==> src/rtl/multicycle_control.sv <==
// Main control FSM for the multicycle MIPS32 datapath: sequences fetch, decode,
// execute, memory and write-back, with mem_ready wait states on memory cycles.
module multicycle_control (
  input  logic       clk,
  input  logic       rst_n,
  input  logic [5:0] Opcode,
  input  logic       mem_ready,
  output logic       PCWrite,
  output logic       PCWriteCond,
  output logic       IorD,
  output logic       MemRead,
  output logic       MemWrite,
  output logic       IRWrite,
  output logic       MemtoReg,
  output logic       RegDst,
  output logic       RegWrite,
  output logic       AluSrcA,
  output logic [1:0] AluSrcB,
  output logic [2:0] AluOp,
  output logic [1:0] PCSource,
  output logic       illegal,
  output logic [3:0] state
);

  localparam int unsigned StateW = 4;

  localparam logic [5:0] OpRtype = 6'b000000;
  localparam logic [5:0] OpJ     = 6'b000010;
  localparam logic [5:0] OpBeq   = 6'b000100;
  localparam logic [5:0] OpLw    = 6'b100011;
  localparam logic [5:0] OpSw    = 6'b101011;

  localparam logic [2:0] AluAdd  = 3'b000;
  localparam logic [2:0] AluSub  = 3'b001;
  localparam logic [2:0] AluRtyp = 3'b010;

  typedef enum logic [StateW-1:0] {
    S_IDLE   = 4'd0,
    S_FETCH  = 4'd1,
    S_DECODE = 4'd2,
    S_MEMADR = 4'd3,
    S_MEMRD  = 4'd4,
    S_MEMWB  = 4'd5,
    S_MEMWR  = 4'd6,
    S_EXEC   = 4'd7,
    S_RWB    = 4'd8,
    S_BRANCH = 4'd9,
    S_JUMP   = 4'd10
  } state_e;

  state_e state_q, state_d;

  // Next-state logic; unused encodings fall back to IDLE.
  always_comb begin
    state_d = S_IDLE;
    unique case (state_q)
      S_IDLE:   state_d = S_FETCH;
      S_FETCH:  state_d = mem_ready ? S_DECODE : S_FETCH;
      S_DECODE: begin
        case (Opcode)
          OpLw, OpSw: state_d = S_MEMADR;
          OpRtype:    state_d = S_EXEC;
          OpBeq:      state_d = S_BRANCH;
          OpJ:        state_d = S_JUMP;
          default:    state_d = S_FETCH;
        endcase
      end
      S_MEMADR: state_d = (Opcode == OpSw) ? S_MEMWR : S_MEMRD;
      S_MEMRD:  state_d = mem_ready ? S_MEMWB : S_MEMRD;
      S_MEMWB:  state_d = S_FETCH;
      S_MEMWR:  state_d = mem_ready ? S_FETCH : S_MEMWR;
      S_EXEC:   state_d = S_RWB;
      S_RWB:    state_d = S_FETCH;
      S_BRANCH: state_d = S_FETCH;
      S_JUMP:   state_d = S_FETCH;
      default:  state_d = S_IDLE;
    endcase
  end

  always_ff @(posedge clk) begin
    if (!rst_n) state_q <= S_IDLE;
    else        state_q <= state_d;
  end

  // Datapath controls decoded from the current state.
  always_comb begin
    PCWrite     = 1'b0;
    PCWriteCond = 1'b0;
    IorD        = 1'b0;
    MemRead     = 1'b0;
    MemWrite    = 1'b0;
    IRWrite     = 1'b0;
    MemtoReg    = 1'b0;
    RegDst      = 1'b0;
    RegWrite    = 1'b0;
    AluSrcA     = 1'b0;
    AluSrcB     = 2'b00;
    AluOp       = AluAdd;
    PCSource    = 2'b00;
    illegal     = 1'b0;
    unique case (state_q)
      S_FETCH: begin
        MemRead = 1'b1;
        AluSrcB = 2'b01;
        IRWrite = mem_ready;
        PCWrite = mem_ready;
      end
      S_DECODE: begin
        AluSrcB = 2'b11;
        case (Opcode)
          OpLw, OpSw, OpRtype, OpBeq, OpJ: illegal = 1'b0;
          default:                         illegal = 1'b1;
        endcase
      end
      S_MEMADR: begin
        AluSrcA = 1'b1;
        AluSrcB = 2'b10;
      end
      S_MEMRD: begin
        MemRead = 1'b1;
        IorD    = 1'b1;
      end
      S_MEMWB: begin
        MemtoReg = 1'b1;
        RegWrite = 1'b1;
      end
      S_MEMWR: begin
        MemWrite = 1'b1;
        IorD     = 1'b1;
      end
      S_EXEC: begin
        AluSrcA = 1'b1;
        AluOp   = AluRtyp;
      end
      S_RWB: begin
        RegDst   = 1'b1;
        RegWrite = 1'b1;
        AluOp    = AluRtyp;
      end
      S_BRANCH: begin
        AluSrcA     = 1'b1;
        AluOp       = AluSub;
        PCWriteCond = 1'b1;
        PCSource    = 2'b01;
      end
      S_JUMP: begin
        PCWrite  = 1'b1;
        PCSource = 2'b10;
      end
      default: ;
    endcase
  end

  assign state = StateW'(state_q);

endmodule

==> config.mk <==
export PLATFORM = ihp-sg13g2
export DESIGN_NAME = multicycle_control
export DESIGN_NICKNAME = d
export VERILOG_FILES = /design/src/rtl/multicycle_control.sv
export SDC_FILE = /design/constraint.sdc
export NUM_CORES = 1
export LEC_CHECK = 0
export BUFFER_PORTS_ARGS = -buffer_cell sg13g2_buf_1
export CAP_MARGIN = 20
export CORE_AREA = 20 20 83 86
export CTS_BUF_LIST = sg13g2_buf_16
export DETAILED_ROUTE_END_ITERATION = 7
export DIE_AREA = 0 0 103 106
export GPL_TIMING_DRIVEN = 0
export HOLD_SLACK_MARGIN = 0.02
export PLACE_DENSITY_LB_ADDON = 0.05
export SLEW_MARGIN = 0
export SYNTH_ARGS = -nofsm -noshare
export SYNTH_HDL_FRONTEND = slang
export SYNTH_SLANG_ARGS = --single-unit
==> constraint.sdc <==
create_clock -name clk -period 0.9 [get_ports clk]
set_input_delay 0.045 -clock clk [delete_from_list [all_inputs] [get_ports clk]]
set_output_delay 0.045 -clock clk [all_outputs]
set_load 0.05 [all_outputs]
Word level (Yosys, flattened, before mapping)
Index checks and enable logic that the tools add are counted.
W data, S select, Z words.
{"block": "word_totals", "reg_bits": 4, "out_inout_bits": 22, "elab_cells": 46}
{"block": "op_classes", "n_mux": 21, "n_eq_ne": 14, "n_reduce_logical": 10}
{"op": "$pmux W4 S7", "n": 1}
{"op": "$eq A4 B3 Y1 const B", "n": 4}
{"op": "$pmux W4 S4", "n": 1}
{"op": "$eq A4 B4 Y1 const B", "n": 3}
{"op": "$eq A6 B6 Y1 const B", "n": 2}
{"op": "$mux W1", "n": 12}
{"op": "$reduce_or A2 Y1", "n": 5}
{"op": "$reduce_or A5 Y1", "n": 2}
{"op": "$eq A4 B2 Y1 const B", "n": 2}
{"op": "$pmux W2 S2", "n": 2}
{"op": "$eq A6 B2 Y1 const B", "n": 1}
{"op": "$eq A6 B3 Y1 const B", "n": 1}
{"op": "$logic_not A6 Y1", "n": 1}
{"op": "$pmux W2 S3", "n": 1}
{"op": "$eq A4 B1 Y1 const B", "n": 1}
{"op": "$logic_not A4 Y1", "n": 1}
{"op": "$mux W2", "n": 2}
{"op": "$mux W3", "n": 1}
{"op": "$reduce_or A3 Y1", "n": 1}
{"op": "$pmux W1 S2", "n": 1}

Longest topological paths before layout
Gate-level depths: netlist of the first run.
{"block": "logic_depth", "depth_word": 4, "mapped_depth": 6, "mapped_depth_nobuf": 5}

Worst setup path before layout of the first run
Ideal clock, no wire load.
{"block": "synth_timing", "path_type": "reg2out", "from": "register state_q[0], in the netlist state[0]", "to": "output AluOp[0]", "slack_ns": -0.455, "stages_incl_launch_ff": 5, "arrival_time_ns": 1.310, "n_path_buf": 2, "path_cell_list": "dfrbpq_1 buf_4 nand2b_1 nor2_1 buf_1"}
{"block": "synth_via", "elab_chain_cells": 3, "word_cells_on_any_way": 5, "cone_classes": "eq/ne: 3; mux: 1; reduce/logical: 1"}
{"element": "start, declared", "line_no": "51", "source": "state_e state_q, state_d;"}
{"element": "start signal, assigned", "line_no": "82", "source": "else state_q <= state_d;"}
{"element": "$eq A4 B4 Y1 or $eq A4 B3 Y1 (tied branches)", "line_no": "101", "source": "unique case (state_q)"}
{"element": "$reduce_or A2 Y1 (no source line)"}
{"element": "$pmux W2 S2 *", "line_no": "101"}
{"element": "end, declared", "line_no": "19", "source": "output logic [2:0] AluOp,"}
Every way passes the cells marked *; elsewhere a longest branch is shown, timed or not.

Worst setup path in the final report of the first run
{"block": "layout_timing", "from": "register state_q[2], in the netlist state[2]", "to": "output AluOp[1]"}
Same word-level chain as after synthesis.

==> impl_metrics.json, run 1 <==
{
  "grt_pass1_wl_mm": 4.644,
  "fmax_ghz": 1.005,
  "hold_viol": 0,
  "fillers": 216,
  "finalMaxSlewViolations": 0,
  "grt_max_degree": 9,
  "worstPathArrival_ns": 0.95,
  "routed_via_density": 5.007,
  "numPortBuffers": 29,
  "switchingPower_mw": 0.2385,
  "cts_tree": "done",
  "fin_crit_ns": 0.9946,
  "cp-start-kind": "flip-flop",
  "syn_inst": 75,
  "dr.pass1.iters": 4,
  "final_nets": 148,
  "largest_reg_flops": 4,
  "worst-r2r-cell-count": 8,
  "required_ns": 0.85,
  "final_core_util_pct": 52.26,
  "grt_pass1_vias": 719,
  "die_x_um": 103,
  "track_usage_pct": 3.892,
  "cap_violations": 0,
  "yosysWarnings": 1,
  "synth-seq-cells": 4,
  "grt_overflow": 0,
  "tap_cells": 0,
  "antenna_found_initial": 0,
  "end_kind": "output port",
  "setup_violations": 13,
  "p_per_area_nw_per_um2": 564.1,
  "crit_fanout": 3,
  "num_vias": 686,
  "initial_core_util_pct": 22.26,
  "multi_input_area_um2": 626.0,
  "detail_route.wl_per_cell_um": 21.44,
  "ys_types": 25,
  "pwr-share-clk_pct": 51.2,
  "ioPinCount": 31,
  "cp_cell_sequence": "buf_8, buf_16, nand2b_2, or3_1, o21ai_1, buf_4",
  "row_count": 16,
  "hpwl_mm": 2.134,
  "diodes": 0,
  "cts.sinks": 4,
  "area_growth_pct": 134.8,
  "syn_area_um2": 840.1,
  "layout.cells.non_filler": 137,
  "worst_pin_slew_ns": 0.2447,
  "hp-class": "in2reg",
  "slew_headroom_pct": 90.24,
  "ctsHoldBuffers": 0,
  "fin_skew_ns": 0.0005712,
  "path_clk_slew_ns": 0.02,
  "critPathKind": "reg2out",
  "drive_gt1_share_pct": 42.34,
  "place_ws_ns": -0.2089,
  "pwr-share-seq_pct": 23.3,
  "p_sw_share_pct": 21.44,
  "die_y_um": 106,
  "rsz0062_at_grt": "true",
  "h-tree-depth": 1,
  "finalSetupTns_ns": -0.7010,
  "worst_slack_ns": -0.09457,
  "vdd_drop_max_uv": 6327,
  "fanout_violations": 0,
  "internal_power_mw": 0.8738,
  "dieArea_um2": 10920,
  "ant_nets": 0,
  "outcome": "finished, violations left",
  "clock_latency_ns": 0.11,
  "drc": 0,
  "mostFrequentLayoutCell": "buf_1",
  "syn_area_per_cell_um2": 11.20,
  "cts_buffer_depth": 2,
  "place_inst": 111,
  "first_iter_violations": 44,
  "total_power_mw": 1.112,
  "wl_mm": 2.937,
  "final_cell_mix": "buf_1 (31), buf_8 (18), nor2_1 (7), o21ai_1 (7), buf_16 (7)",
  "period_share_pct": 110.5,
  "slowest_delay_ns": 0.18,
  "violations": "setup timing",
  "combPwrFrac_pct": 25.5,
  "slowest_stage": "dfrbpq_2",
  "gp_routability_congestion": 0.5147,
  "root_buffer": "buf_16",
  "cts_buffers": 3,
  "ys_seq_area_share_pct": 23.33,
  "register_area_um2": 203.2,
  "p_leak_nw": 138.9,
  "coreArea_um2": 3774,
  "holdPathStages": 3
}
-- worst paths after layout --
kind                       startpoint             endpoint  slack (ns)
setup / recovery  state[2]$_SDFF_PN0_             AluOp[1]       -0.09
setup reg to reg  state[2]$_SDFF_PN0_  state[1]$_SDFF_PN0_       -0.07
hold / removal                  rst_n  state[3]$_SDFF_PN0_        0.10
hold reg to reg   state[3]$_SDFF_PN0_  state[3]$_SDFF_PN0_        0.47
-- worst max-delay path: cells and delay by family (launching register included) --
family	cells	cell delay (ns)
buf+inv	3	0.31
simple gates	2	0.27
compound gates	1	0.07
flops	1	0.18
-- cell usage after synthesis, drive strengths merged --
cell / instances / area, um2
nand3b: 1 / 12.70
tiehi: 1 / 7.258
or4: 1 / 14.52
o21ai: 7 / 63.50
and3: 1 / 12.70
or3: 1 / 12.70
nand3: 2 / 18.14
nand2b: 5 / 45.36
a21o: 1 / 12.70
and2: 2 / 18.14
a21oi: 5 / 45.36
dfrbpq: 4 / 196.0
a22oi: 4 / 43.39
inv: 4 / 21.77
tielo: 1 / 7.258
xnor2: 2 / 29.03
nand2: 7 / 50.80
nor4: 1 / 10.89
or2: 1 / 9.072
buf: 6 / 65.32
nor2b: 2 / 18.14
nor3: 3 / 27.22
nor2: 13 / 97.98
-- layout make-up --
| type | count | share of cell area, % |
|---|---|---|
| flip-flops and latches | 4 | 10.30 |
| plain buffers | 6 | 6.348 |
| tie cells | 5 | 1.840 |
| inverters | 4 | 1.288 |
| clock buffers | 3 | 6.900 |
| multi-input cells | 59 | 31.74 |
| repair buffers | 56 | 41.58 |
-- per-layer routing --
| metal | wire [um] | vias up | track usage, % |
|---|---|---|---|
| Metal5 | 0 | - | 0 |
| Metal4 | 73 | 0 | 0 |
| Metal3 | 1208 | 16 | 5.892 |
| Metal2 | 1654 | 298 | 10.34 |
| Metal1 | - | 372 | - |
-- power groups by stage --
stage / clock, mW / combinational [mW] / sequential, mW
3_5_place_dp: 0 / 0.189 / 0.264
3_3_place_gp: 0 / 0.186 / 0.265
5_1_grt: 0.591 / 0.302 / 0.261
2_1_floorplan: 0 / 0.128 / 0.275
4_1_cts: 0.576 / 0.262 / 0.260
6_report: 0.570 / 0.283 / 0.260
-- stage by stage --
step	instance area (um2)	hold WS (ns)
5_1_grt	1972	0.1142
3_5_place_dp	1203	0.2203
2_1_floorplan	963.4	0.1270
3_3_place_gp	1174	0.2152
4_1_cts	1838	0.09975
6_report	1972	0.1002
-- timing repair --
| action | in CTS | in global routing |
|---|---|---|
| setup buffers | 18 | 5 |
| resized for setup | 61 | 16 |
| pin swaps | 5 | 10 |
| setup endpoints to repair | 20 | 21 |
-- cells by family (layout without fill, tap and decap cells) --
kind of cell / after synthesis / count (layout) / share of synthesized area [%]
other: 2 / 5 / 1.728
flip-flops: 4 / 4 / 23.33
XOR/XNOR: 2 / 2 / 3.456
buffers and inverters: 10 / 69 / 10.37
AND/OR/NAND/NOR: 40 / 40 / 41.48
AO/OA/AOI/OAI: 17 / 17 / 19.64
No activity file was read; power rests on OpenSTA's default activity.
==> run 2: changes to the inputs <==
--- a/config.mk
+++ b/config.mk
@@ -14,6 +14,7 @@
 export GPL_TIMING_DRIVEN = 0
 export HOLD_SLACK_MARGIN = 0.02
 export PLACE_DENSITY_LB_ADDON = 0.05
+export SKIP_LAST_GASP = 1
 export SLEW_MARGIN = 0
 export SYNTH_ARGS = -nofsm -noshare
 export SYNTH_HDL_FRONTEND = slang
==> run 2 against run 1 <==
The run still ends with setup timing unresolved. Worst hold slack got worse by 0.0052 ns. Power down 0.53%. Setup slack improved by 0.015 ns. Flip-flop and latch count is the same. Critical path type unchanged. Design area decreased by 2.3%. First-iteration DRC count down 14%. Count of clock-buffer cells in the layout did not move.
==> impl_metrics.json, run 2 (synthesized netlist as in run 1, its figures left out) <==
{
  "grt_max_degree": 9,
  "rsz0062_at_grt": "true",
  "r2r-end": "state[1]$_SDFF_PN0_",
  "violations": "setup timing",
  "slowest_delay_ns": 0.19,
  "dr.pass1.iters": 4,
  "holdPathStages": 3,
  "final_core_util_pct": 51.06,
  "final_nets": 148,
  "wl_metal2_mm": 1.645,
  "wl_metal4_um": 28,
  "area_growth_pct": 129.4,
  "fillers": 220,
  "wl_mm": 2.878,
  "fanout_violations": 0,
  "reg2reg_from": "state[2]$_SDFF_PN0_",
  "mostFrequentLayoutCell": "buf_1",
  "vdd_drop_max_uv": 6327,
  "period_share_pct": 108.9,
  "p_leak_nw": 140.1,
  "reg2reg_slack_ns": -0.07,
  "fmax_ghz": 1.021,
  "gp_routability_congestion": 0.5147,
  "cts.sinks": 4,
  "first_iter_violations": 38,
  "worst-r2r-cell-count": 8,
  "coreArea_um2": 3774,
  "detail_route.wl_per_cell_um": 21.01,
  "num_vias": 677,
  "cts_buffers": 3,
  "holdPathEnd": "state[3]$_SDFF_PN0_",
  "die_x_um": 103,
  "grt_overflow": 0,
  "cp-start-kind": "flip-flop",
  "cts_tree": "done",
  "slowest_stage": "dfrbpq_2",
  "fin_crit_ns": 0.9798,
  "cap_violations": 0,
  "hold_viol": 0,
  "root_buffer": "buf_16",
  "routed_via_density": 4.942,
  "top_layer": "Metal4",
  "cp-startpoint": "state[1]$_SDFF_PN0_",
  "whs_ns": 0.09499,
  "grt_pass1_vias": 713,
  "h-tree-depth": 1,
  "slew_headroom_pct": 90.40,
  "die_y_um": 106,
  "drive_gt1_share_pct": 41.61,
  "worstPathArrival_ns": 0.93,
  "end_kind": "output port",
  "drc": 0,
  "worst_slack_ns": -0.07980,
  "cp_cell_sequence": "buf_8, buf_16, nand2b_2, buf_1, o21ai_1, buf_4",
  "finalMaxSlewViolations": 0,
  "required_ns": 0.85,
  "critPathKind": "reg2out",
  "final_cell_mix": "buf_1 (31), buf_8 (18), nor2_1 (7), o21ai_1 (7)",
  "clock_latency_ns": 0.11,
  "largest_reg_flops": 4,
  "wl_metal3_mm": 1.204,
  "initial_core_util_pct": 22.26,
  "p_per_area_nw_per_um2": 574.3,
  "hpwl_mm": 2.134,
  "dpl_cell_area_um2": 1203,
  "ioPinCount": 31,
  "dieArea_um2": 10920,
  "crit_fanout": 4,
  "track_usage_pct": 3.853,
  "ant_nets": 0,
  "row_count": 16,
  "path_clk_slew_ns": 0.02,
  "numPortBuffers": 29,
  "diodes": 0,
  "worst_pin_slew_ns": 0.2407,
  "cts_buffer_depth": 2,
  "tap_cells": 0,
  "final_area_um2": 1927,
  "setup_violations": 12,
  "hp-class": "in2reg",
  "fin_skew_ns": 0.0005693,
  "grt_pass1_wl_mm": 4.600,
  "antenna_found_initial": 0,
  "hp-start": "rst_n",
  "outcome": "finished, violations left"
}
## run 2: changes by cell type in the layout (fill, tap and decap cells not counted)
cell,delta
buf_4,-1
buf_2,+2
buf_16,-1
nand2_2,-1
nand2_1,+1
## run 2: power by group
part,internal (mW),switching (mW)
Sequential,0.254,0.00568
Clock,0.483,0.0868
Combinational,0.133,0.145
Total,0.869,0.237
## run 2: worst max-delay path: cells and delay by family (launching register included)
family          cells  cell delay, ns
flops               1            0.19
compound gates      1            0.12
buf+inv             4            0.40
simple gates        1            0.11
## run 2: final cells by class
type / count / area (um2) / area share, %
sequential: 4 / 203.2 / 10.55
multi-input combinational: 59 / 622.3 / 32.30
tie: 5 / 36.29 / 1.883
buffer: 6 / 125.2 / 6.497
timing repair buffer: 56 / 778.4 / 40.40
clock buffer: 3 / 136.1 / 7.062
inverter: 4 / 25.40 / 1.318
## run 2: layer usage
metal   vias to the layer above  global-route usage (%)
Metal1                      371                       -
Metal3                        9                   5.826
Metal5                        -                       0
Metal4                        0                       0
Metal2                      297                   10.25
## run 2: stage by stage
step | setup TNS (ns) | worst slack [ns] | power (mW) | cells
after CTS | -0.8939 | -0.1074 | 1.093 | 132
after global placement | -0.2866 | -0.05675 | 0.4510 | 107
after detailed placement | -1.936 | -0.2089 | 0.4526 | 111
after floorplan | -0.3551 | -0.08127 | 0.4035 | 78
final | -0.4161 | -0.07980 | 1.107 | 137
after global routing | -1.230 | -0.1430 | 1.147 | 137
## run 2: worst max path at each step
stage / end / slack [ns] / cells past startpoint
after floorplan: RegWrite / -0.08 / 3
after global placement: illegal / -0.06 / 4
after detailed placement: PCSource[0] / -0.21 / 6
after CTS: AluOp[1] / -0.11 / 6
after global routing: state[1]$_SDFF_PN0_ / -0.14 / 8
final: RegWrite / -0.08 / 6
## run 2: timing repair
action	4_1_cts	5_1_grt
setup endpoints to repair	20	21
pin swaps	5	13
gates resized for setup	56	21
setup buffers	18	6
hold buffers	0	0
endpoints found under the hold margin	0	0
==> run 3: changes to the inputs <==
--- a/config.mk
+++ b/config.mk
@@ -5,12 +5,12 @@
 export SDC_FILE = /design/constraint.sdc
 export NUM_CORES = 1
 export LEC_CHECK = 0
-export BUFFER_PORTS_ARGS = -buffer_cell sg13g2_buf_1
 export CAP_MARGIN = 20
 export CORE_AREA = 20 20 83 86
 export CTS_BUF_LIST = sg13g2_buf_16
 export DETAILED_ROUTE_END_ITERATION = 7
 export DIE_AREA = 0 0 103 106
+export DONT_BUFFER_PORTS = 1
 export GPL_TIMING_DRIVEN = 0
 export HOLD_SLACK_MARGIN = 0.02
 export PLACE_DENSITY_LB_ADDON = 0.05
@@ -19,3 +19,4 @@
 export SYNTH_ARGS = -nofsm -noshare
 export SYNTH_HDL_FRONTEND = slang
 export SYNTH_SLANG_ARGS = --single-unit
+export TNS_END_PERCENT = 1
==> run 3 against run 2 <==
The run still ends with setup timing unresolved. Utilization shrank 17 points. Count of clock-buffer cells in the layout is the same. Combinational power shrank 37%. Critical path type unchanged. Flip-flop and latch count is the same. Setup slack lost 0.21 ns. Sequential share of layout area grew 5.5 points. Critical endpoint unchanged. Die area is the same. Register-to-register slack lost 0.03 ns. Routed wire length shrank 14%. Worst hold slack lost 0.074 ns. Power shrank 7.4%. Global-route usage shrank 0.68 points.
==> impl_metrics.json, run 3 (synthesized netlist as in run 1, its figures left out) <==
{
  "grt_max_degree": 10,
  "die_y_um": 106,
  "switchingPower_mw": 0.2164,
  "multi_input_area_um2": 609.6,
  "cts_tree": "done",
  "routed_via_density": 5.857,
  "worst_slack_ns": -0.2927,
  "fmax_ghz": 0.8384,
  "worstPathArrival_ns": 1.15,
  "numPortBuffers": 0,
  "required_ns": 0.85,
  "register_area_um2": 203.2,
  "cp_cell_sequence": "buf_8, buf_16, nand2b_2, buf_1, or3_1, o21ai_1",
  "worst_pin_slew_ns": 0.5426,
  "critPathKind": "reg2out",
  "setup_violations": 20,
  "crit_buf_inv": 3,
  "die_x_um": 103,
  "hold_viol": 0,
  "fin_crit_ns": 1.193,
  "finalMaxSlewViolations": 0,
  "combPwrFrac_pct": 17.0,
  "ant_nets": 0,
  "slowest_delay_ns": 0.26,
  "root_buffer": "buf_16",
  "mostFrequentLayoutCell": "buf_1",
  "fillers": 268,
  "cts_buffer_depth": 2,
  "final_nets": 102,
  "drive_gt1_share_pct": 34.07,
  "ioPinCount": 31,
  "internal_power_mw": 0.8076,
  "wl_mm": 2.468,
  "hpwl_mm": 2.069,
  "grt_pass1_vias": 566,
  "antenna_found_initial": 0,
  "dr.pass1.iters": 4,
  "slew_headroom_pct": 78.36,
  "grt_pass1_wl_mm": 3.715,
  "num_vias": 533,
  "clock_latency_ns": 0.11,
  "vdd_drop_max_uv": 3826,
  "violations": "setup timing",
  "finalSetupTns_ns": -3.355,
  "fin_skew_ns": 0.00001338,
  "place_ws_ns": -0.3816,
  "tap_cells": 0,
  "track_usage_pct": 3.169,
  "rsz0062_at_grt": "true",
  "detail_route.wl_per_cell_um": 27.12,
  "h-tree-depth": 1,
  "p_leak_nw": 164.3,
  "cap_violations": 0,
  "p_sw_share_pct": 21.13,
  "pwr-share-seq_pct": 27.1,
  "crit_fanout": 4,
  "p_per_area_nw_per_um2": 808.7,
  "cp_top_family": "buffers and inverters",
  "area_growth_pct": 50.76,
  "outcome": "finished, violations left",
  "largest_reg_flops": 4,
  "cts.sinks": 4,
  "final_cell_mix": "buf_1 (8), nor2_1 (7), o21ai_1 (7)",
  "diodes": 0,
  "cts_buffers": 3,
  "period_share_pct": 132.5,
  "fanout_violations": 0,
  "slowest_stage": "dfrbpq_2",
  "row_count": 16,
  "grt_overflow": 0,
  "dieArea_um2": 10920,
  "pwr-share-clk_pct": 55.9,
  "gp_routability_congestion": 0.5331,
  "cp-start-kind": "flip-flop",
  "first_iter_violations": 35,
  "drc": 0,
  "hp-class": "in2reg",
  "initial_core_util_pct": 22.26,
  "end_kind": "output port",
  "path_clk_slew_ns": 0.02,
  "coreArea_um2": 3774
}
-- run 3: area by class of cell --
| type | count | area share, % |
|---|---|---|
| Buffer | 6 | 9.885 |
| Clock buffer | 3 | 10.74 |
| Tie cell | 5 | 2.865 |
| Inverter | 4 | 1.719 |
| Multi-Input combinational cell | 59 | 48.14 |
| Sequential cell | 4 | 16.05 |
| Timing Repair Buffer | 10 | 10.60 |
-- run 3: per-stage QoR --
stage	utilization, %	power [mW]	cells	hold WS, ns	cell area [um2]
2_1_floorplan	-	0.4009	78	0.1270	950.7
3_3_place_gp	25.19	0.4229	78	0.1390	950.7
3_5_place_dp	25.77	0.4251	81	0.1387	972.5
4_1_cts	32.93	1.028	91	0.02185	1243
5_1_grt	33.56	1.055	91	0.02477	1266
6_report	33.56	1.024	91	0.02116	1266
-- run 3: per-layer routing --
layer	track usage, %	vias up	wire (um)
Metal5	0	-	0
Metal4	0	0	6
Metal3	5.662	4	1251
Metal2	7.218	247	1210
Metal1	-	282	-
-- run 3: final timing paths --
check	cells past startpoint	from	to	slack (ns)
worst min register to register	3	state[3]$_SDFF_PN0_	state[3]$_SDFF_PN0_	0.51
worst max-delay path	6	state[2]$_SDFF_PN0_	RegWrite	-0.29
worst max register to register	6	state[1]$_SDFF_PN0_	state[1]$_SDFF_PN0_	-0.10
worst min-delay path	2	rst_n	state[3]$_SDFF_PN0_	0.02
-- run 3: worst reg2reg max path: stages, from the launching register on --
cell      delay [ns]
dfrbpq_2        0.28
buf_8           0.12
buf_4           0.10
and2_1          0.10
and3_1          0.13
a22oi_1         0.06
a21oi_1         0.09
-- run 3: timing repair --
| item | in CTS | in global routing |
|---|---|---|
| pin swaps | 4 | 5 |
| gates resized for setup | 13 | 5 |
| setup buffers | 7 | 0 |
| setup endpoints to repair | 21 | 21 |
| gates cloned | 0 | 0 |
| hold buffers | 0 | 0 |
-- run 3: power by group through the flow --
stage,Sequential [mW],Clock (mW),Combinational [mW]
4_1_cts,0.278,0.579,0.171
2_1_floorplan,0.275,0,0.126
3_3_place_gp,0.279,0,0.144
3_5_place_dp,0.279,0,0.146
6_report,0.278,0.572,0.174
5_1_grt,0.280,0.591,0.185
